File: config.mk
export PLATFORM = ihp-sg13g2
export DESIGN_NAME = pipelined_adder_extending
export DESIGN_NICKNAME = d
export VERILOG_FILES = /design/src/rtl/pipelined_adder_pkg.sv /design/src/rtl/adder_pipe_stage.sv /design/src/rtl/pipelined_adder_extending.sv
export SDC_FILE = /design/constraint.sdc
export NUM_CORES = 1
export LEC_CHECK = 0
export ABC_AREA = 1
export BUFFER_PORTS_ARGS = -buffer_cell sg13g2_buf_1
export CORE_ASPECT_RATIO = 1.5
export CORE_MARGIN = 17
export CORE_UTILIZATION = 25
export CTS_BUF_LIST = sg13g2_buf_16
export DETAILED_ROUTE_END_ITERATION = 12
export PLACE_DENSITY_LB_ADDON = 0.2
export SYNTH_ARGS = -nofsm -noshare
export SYNTH_HDL_FRONTEND = slang
export SYNTH_HIERARCHICAL = 1
export SYNTH_SLANG_ARGS = --single-unit
File: constraint.sdc
create_clock -name clk -period 1.8 [get_ports clk]
set_clock_uncertainty 0.1 [all_clocks]
set_input_delay 0.36 -clock clk [delete_from_list [all_inputs] [get_ports clk]]
set_output_delay 0.36 -clock clk [all_outputs]
set_load 0.02 [all_outputs]
File: src/rtl/pipelined_adder_pkg.sv
// Shared helpers for the chunked pipelined adder.
// Stage count and per-stage slice width derivation.
package pipelined_adder_pkg;

    function automatic int num_stages(input int input_size, input int chunk_size);
        return (input_size + chunk_size - 1) / chunk_size;
    endfunction

    // The top slice may be narrower when chunk_size does not divide input_size.
    function automatic int chunk_width(input int k, input int input_size,
                                       input int chunk_size);
        int rem;
        rem = input_size - k * chunk_size;
        return (rem < chunk_size) ? rem : chunk_size;
    endfunction

endpackage

File: src/rtl/adder_pipe_stage.sv
// One slice of the pipelined adder: adds chunk K with the incoming carry
// and forwards operands, partial sum and carry behind a valid/ready register.
module adder_pipe_stage
    import pipelined_adder_pkg::*;
#(
    parameter int INPUT_SIZE = 8,
    parameter int CHUNK_SIZE = 4,
    parameter int K          = 0
) (
    input  logic                  clk,
    input  logic                  reset,
    input  logic                  in_valid,
    output logic                  in_ready,
    input  logic [INPUT_SIZE-1:0] a,
    input  logic [INPUT_SIZE-1:0] b,
    input  logic                  c_in,
    input  logic [INPUT_SIZE-1:0] psum,
    output logic                  out_valid,
    input  logic                  out_ready,
    output logic [INPUT_SIZE-1:0] a_q,
    output logic [INPUT_SIZE-1:0] b_q,
    output logic [INPUT_SIZE-1:0] psum_q,
    output logic                  c_out
);

    localparam int LO = K * CHUNK_SIZE;
    localparam int W  = chunk_width(K, INPUT_SIZE, CHUNK_SIZE);

    logic                  valid_q;
    logic [W:0]            add;
    logic [INPUT_SIZE-1:0] psum_nxt;

    always_comb begin
        add = {1'b0, a[LO+:W]} + {1'b0, b[LO+:W]} + {{W{1'b0}}, c_in};
        psum_nxt = psum;
        psum_nxt[LO+:W] = add[W-1:0];
    end

    assign in_ready  = !valid_q || out_ready;
    assign out_valid = valid_q;

    always_ff @(posedge clk or posedge reset) begin
        if (reset) begin
            valid_q <= 1'b0;
            a_q     <= '0;
            b_q     <= '0;
            psum_q  <= '0;
            c_out   <= 1'b0;
        end else begin
            if (in_ready)
                valid_q <= in_valid;
            if (in_valid && in_ready) begin
                a_q    <= a;
                b_q    <= b;
                psum_q <= psum_nxt;
                c_out  <= add[W];
            end
        end
    end

endmodule

File: src/rtl/pipelined_adder_extending.sv
// Elastic pipelined adder: sum = a + b + c_in, one CHUNK_SIZE slice per stage.
// Optional occupancy port under macro PIPELINED_ADDER_OCCUPANCY_EN.
module pipelined_adder_extending
    import pipelined_adder_pkg::*;
#(
    parameter int   INPUT_SIZE = 8,
    parameter int   CHUNK_SIZE = 4,
    localparam int  STAGES     = num_stages(INPUT_SIZE, CHUNK_SIZE)
) (
    input  logic                  clk,
    input  logic                  reset,
    input  logic                  in_valid,
    output logic                  in_ready,
    input  logic [INPUT_SIZE-1:0] a,
    input  logic [INPUT_SIZE-1:0] b,
    input  logic                  c_in,
    output logic                  out_valid,
    input  logic                  out_ready,
    output logic [INPUT_SIZE:0]   sum
`ifdef PIPELINED_ADDER_OCCUPANCY_EN
    ,
    output logic [$clog2(STAGES+1)-1:0] occupancy
`endif
);

    for (genvar k = 0; k < STAGES; k++) begin : stg
        logic                  rdy;
        logic                  vld;
        logic                  cy;
        logic                  dn_rdy;
        logic                  up_vld;
        logic                  up_cy;
        logic [INPUT_SIZE-1:0] a_q;
        logic [INPUT_SIZE-1:0] b_q;
        logic [INPUT_SIZE-1:0] ps;
        logic [INPUT_SIZE-1:0] up_a;
        logic [INPUT_SIZE-1:0] up_b;
        logic [INPUT_SIZE-1:0] up_ps;

        if (k == 0) begin : g_first
            assign up_vld = in_valid;
            assign up_a   = a;
            assign up_b   = b;
            assign up_cy  = c_in;
            assign up_ps  = '0;
        end else begin : g_link
            assign up_vld = stg[k-1].vld;
            assign up_a   = stg[k-1].a_q;
            assign up_b   = stg[k-1].b_q;
            assign up_cy  = stg[k-1].cy;
            assign up_ps  = stg[k-1].ps;
        end

        // Last stage's forwarded operands have no consumer.
        if (k == STAGES - 1) begin : g_last
            logic unused_ops;
            assign dn_rdy     = out_ready;
            assign unused_ops = ^{a_q, b_q};
        end else begin : g_mid
            assign dn_rdy = stg[k+1].rdy;
        end

        adder_pipe_stage #(
            .INPUT_SIZE(INPUT_SIZE),
            .CHUNK_SIZE(CHUNK_SIZE),
            .K         (k)
        ) u_stage (
            .clk      (clk),
            .reset    (reset),
            .in_valid (up_vld),
            .in_ready (rdy),
            .a        (up_a),
            .b        (up_b),
            .c_in     (up_cy),
            .psum     (up_ps),
            .out_valid(vld),
            .out_ready(dn_rdy),
            .a_q      (a_q),
            .b_q      (b_q),
            .psum_q   (ps),
            .c_out    (cy)
        );
    end

    assign in_ready  = stg[0].rdy;
    assign out_valid = stg[STAGES-1].vld;
    assign sum       = {stg[STAGES-1].cy, stg[STAGES-1].ps};

`ifdef PIPELINED_ADDER_OCCUPANCY_EN
    localparam int OW = $clog2(STAGES + 1);

    logic in_xfer;
    logic out_xfer;

    assign in_xfer  = in_valid && in_ready;
    assign out_xfer = out_valid && out_ready;

    always_ff @(posedge clk or posedge reset) begin
        if (reset)
            occupancy <= '0;
        else if (in_xfer && !out_xfer)
            occupancy <= occupancy + OW'(1);
        else if (out_xfer && !in_xfer)
            occupancy <= occupancy - OW'(1);
    end
`endif

endmodule
==> results.md <==
- The peak fanout along the critical path is 3.
- The layout has 589 filler cells.
- After legalization and detailed placement, the total HPWL measured 2780 um.
- The max-fanout violation count was 0.
- Once the clock tree was built, the setup fixing pass inserted 0 buffers.
- In the final design database the tool counted 174 nets.
- After layout, the worst setup slack is 0.554 ns.
- The post-layout minimum cycle time is 1.25 ns.
- For the worst setup path, the data arrival time is 0.79 ns.
- After synthesis, the mean cell area works out to 19.1 um2.
- The worst flop-to-flop path endpoint is stg[0].u_stage/b_q[7].
- The wire length of the first global-routing pass is 5310 um.
- The worst-margin pin slew is 0.220 ns.
- The number of maximum-capacitance constraint violations is 0.
- The count of buffers added on input and output ports is 31.
- The total I/O pin count is 32.
- The longest clock path from root to sink contains 2 buffers.
- After detailed routing, the average wire length per cell comes to 21.9 um.
- The width of the die is 111 um.
- The H-tree was split into 2 levels.
- The leakage power of the design is 391 nW.
- The detailed-route wire length is 3300 um.
- Dividing total power by cell area gives a power density of 706 mW/mm2.
- The final standard cell area without fillers is 0.00261 mm2.
- After detailed routing, the number of remaining DRC violations is 0.
- The startpoint identified for the worst register-to-register timing path is stg[1].u_stage/out_valid.
- The worst min-delay path category is register to register.
- The startpoint identified for the worst hold timing path is stg[0].u_stage/psum_q[3].
- The flow ran to the end, and the final reports show no timing, DRC or antenna violations.
- The achievable frequency is 0.803 GHz.
- The number of resized instances in the post-cts repair step is 0.
- The critical path is of the primary input to primary output type.
- After the first detailed-routing iteration, the DRC count stood at 32.
- The endpoint type of the worst setup path is a primary output.
- The clock sink total is 24.
- The final weighted congestion of routability-driven global placement is 0.472.
- The critical path contains buffers and inverters numbering 2 combined.
- The first detailed-routing pass took 4 iterations.
- The total overflow left after global routing is 0.
- The worst relative slew slack is 91.2%.
- The routed length on Metal3 is 1410 um.
- The amount of wire on Metal4 after detailed routing is 10 um.
- The slowest stage of the critical path belongs to the cell sg13g2_nand2b_2.
- Setup repair after global routing left no endpoint under its margin.
- The Metal2 routed wirelength after detailed routing is 1880 um.
- The final max-slew violation count is 0.
- The number of nets handed over by synthesis was 137.
- In the synthesized netlist, the number of instances is 116.
- The initial antenna violation count is 0.
- In this run, CTS created clock tree buffers numbering 5.
- The setup check on the worst reg-to-reg path leaves a slack of 0.70 ns.
- Entering global routing, the biggest net connects 9 pins.
- The count of yosys warnings during synthesis is 5.
- The area growth from synthesis to layout is 17.8%.
- The number of buffers inserted by hold repair at cts is 0.
- The repair_antennas step left the layout with diodes totalling 0.
- The mean number of vias per cell is 5.26.
- The number of cell rows is 30.
- Hold timing on the final database bottoms out at a slack of 0.195 ns.
- The period utilization is 69.2%.
- The final setup violation count is 0.
- Summing every instance area after synthesis gives 0.00222 mm2.
- The via count of the first global-routing pass is 869.
- The CTS clock-pin slew for the worst setup and hold paths is 0.02 ns.
- Summing over every cut layer, the via total after detailed routing is 795.
- The depth of the worst register-to-register path is 5.
- For the worst-skew pair, the clock arrives at the later sink with an insertion delay of 0.13 ns.
- The count of cells along the worst hold path is 2.
- The placed instance area is 0.00239 mm2.
- The die covers 0.0166 mm2.
- The clock tree from TritonCTS is built.
- In this design, the stage delay of the slowest critical-path cell is 0.13 ns.
- Global routing used 3.10% of the available tracks across all layers.
- During tapcell insertion the tool placed 0 well taps.
- The detail route stage leaves a number of antenna-violating nets equal to 0.
- In the final timing run, aggregate negative setup slack is 0 ns.
- The kind of cell with the highest combined delay along the critical path is simple AND/OR/NAND/NOR gates.
- Measured on the finished design, the core utilization comes to 30.2%.
- The floorplan die height is 149 um.
- The category of the worst setup path launch point is a primary input.
- The highest ir drop seen on vdd is 4190 uV.
- The initial utilization of the core area, before any placement, comes to 25.6%.
- The share of layout cells above drive strength 1 is 17.2%.
- The cell sitting at the root of the clock tree is a sg13g2_buf_16.
- Walking the worst path, the cells encountered are buf_1 > nand2b_2 > nand2b_2 > buf_1.
- The number of endpoints with negative hold slack in the final report is 0.
- Prior to clock tree synthesis, the placed netlist has a worst setup slack of 0.399 ns.
- STA puts the critical path data required time at 1.34 ns.
- The worst-case hold path end point is stg[0].u_stage/psum_q[3].
- The region available for standard cell placement spans 0.00865 mm2.
[how the worst max path moves through the flow]
stage / from / to / slack (ns) / cells after the start
floorplan: out_ready / stg[0].u_stage/a_q[7] / 0.63 / 5
global placement: out_ready / stg[0].u_stage/b_q[6] / 0.44 / 6
detailed placement: out_ready / stg[0].u_stage/b_q[7] / 0.40 / 6
CTS: out_ready / stg[0].u_stage/b_q[7] / 0.54 / 6
global route: out_ready / stg[0].u_stage/b_q[7] / 0.48 / 6
finish: out_ready / in_ready / 0.55 / 4
[worst register-to-register path: stages (launching register included)]
cell and delay, ns:
sg13g2_dfrbpq_1 0.18, sg13g2_nand2b_2 0.06, sg13g2_nand2b_2 0.13, sg13g2_nand2_2 0.07, sg13g2_buf_1 0.21, sg13g2_mux2_1 0.21
[per-stage QoR]
step                      power, mW  std cells
after floorplan                1.22        116
after global placement         1.30        146
after detailed placement       1.31        146
after CTS                      1.87        151
after global routing           1.93        151
final                          1.85        151
[flip-flops by register name, indices dropped and copies added (netlist names)]
signal	count
stg.u_stage/a_q	4
stg.u_stage/b_q	4
stg.u_stage/c_out	2
stg.u_stage/out_valid	2
stg.u_stage/psum_q	12
[layout make-up]
type                            count  area [um2]  share of cell area (%)
Timing Repair Buffer               34         247                    9.44
Clock buffer                        5         227                    8.67
Multi-Input combinational cell     79         891                    34.1
Inverter                            9        74.4                    2.85
Sequential cell                    24        1180                    45.0
[layout by cell type (no fill, tap or decap), types with 2 or more instances in the layout]
cell type,n
sg13g2_xnor2_1,6
sg13g2_o21ai_1,2
sg13g2_nand2_1,16
sg13g2_nand2b_2,2
sg13g2_mux2_1,12
sg13g2_nand2_2,13
sg13g2_inv_1,5
sg13g2_nand3_1,4
sg13g2_dfrbpq_1,24
sg13g2_buf_1,34
sg13g2_nor2_1,6
sg13g2_inv_4,2
sg13g2_nand2b_1,2
sg13g2_nor2_2,2
sg13g2_buf_16,5
sg13g2_a21oi_1,7
sg13g2_xor2_1,6
[layer usage]
layer | GRT usage (%) | vias up | share of wire (%)
Metal1 | - | 460 | -
Metal2 | 8.19 | 325 | 57
Metal3 | 4.68 | 8 | 43
Metal4 | 0 | 2 | 0.30
Metal5 | 0 | - | 0.061
[power by group]
group	total (mW)	switching, mW	internal [mW]
Combinational	0.336	0.187	0.149
Clock	0.554	0.150	0.404
Sequential	0.957	0.0533	0.904
No activity file was read; power rests on OpenSTA's default activity.
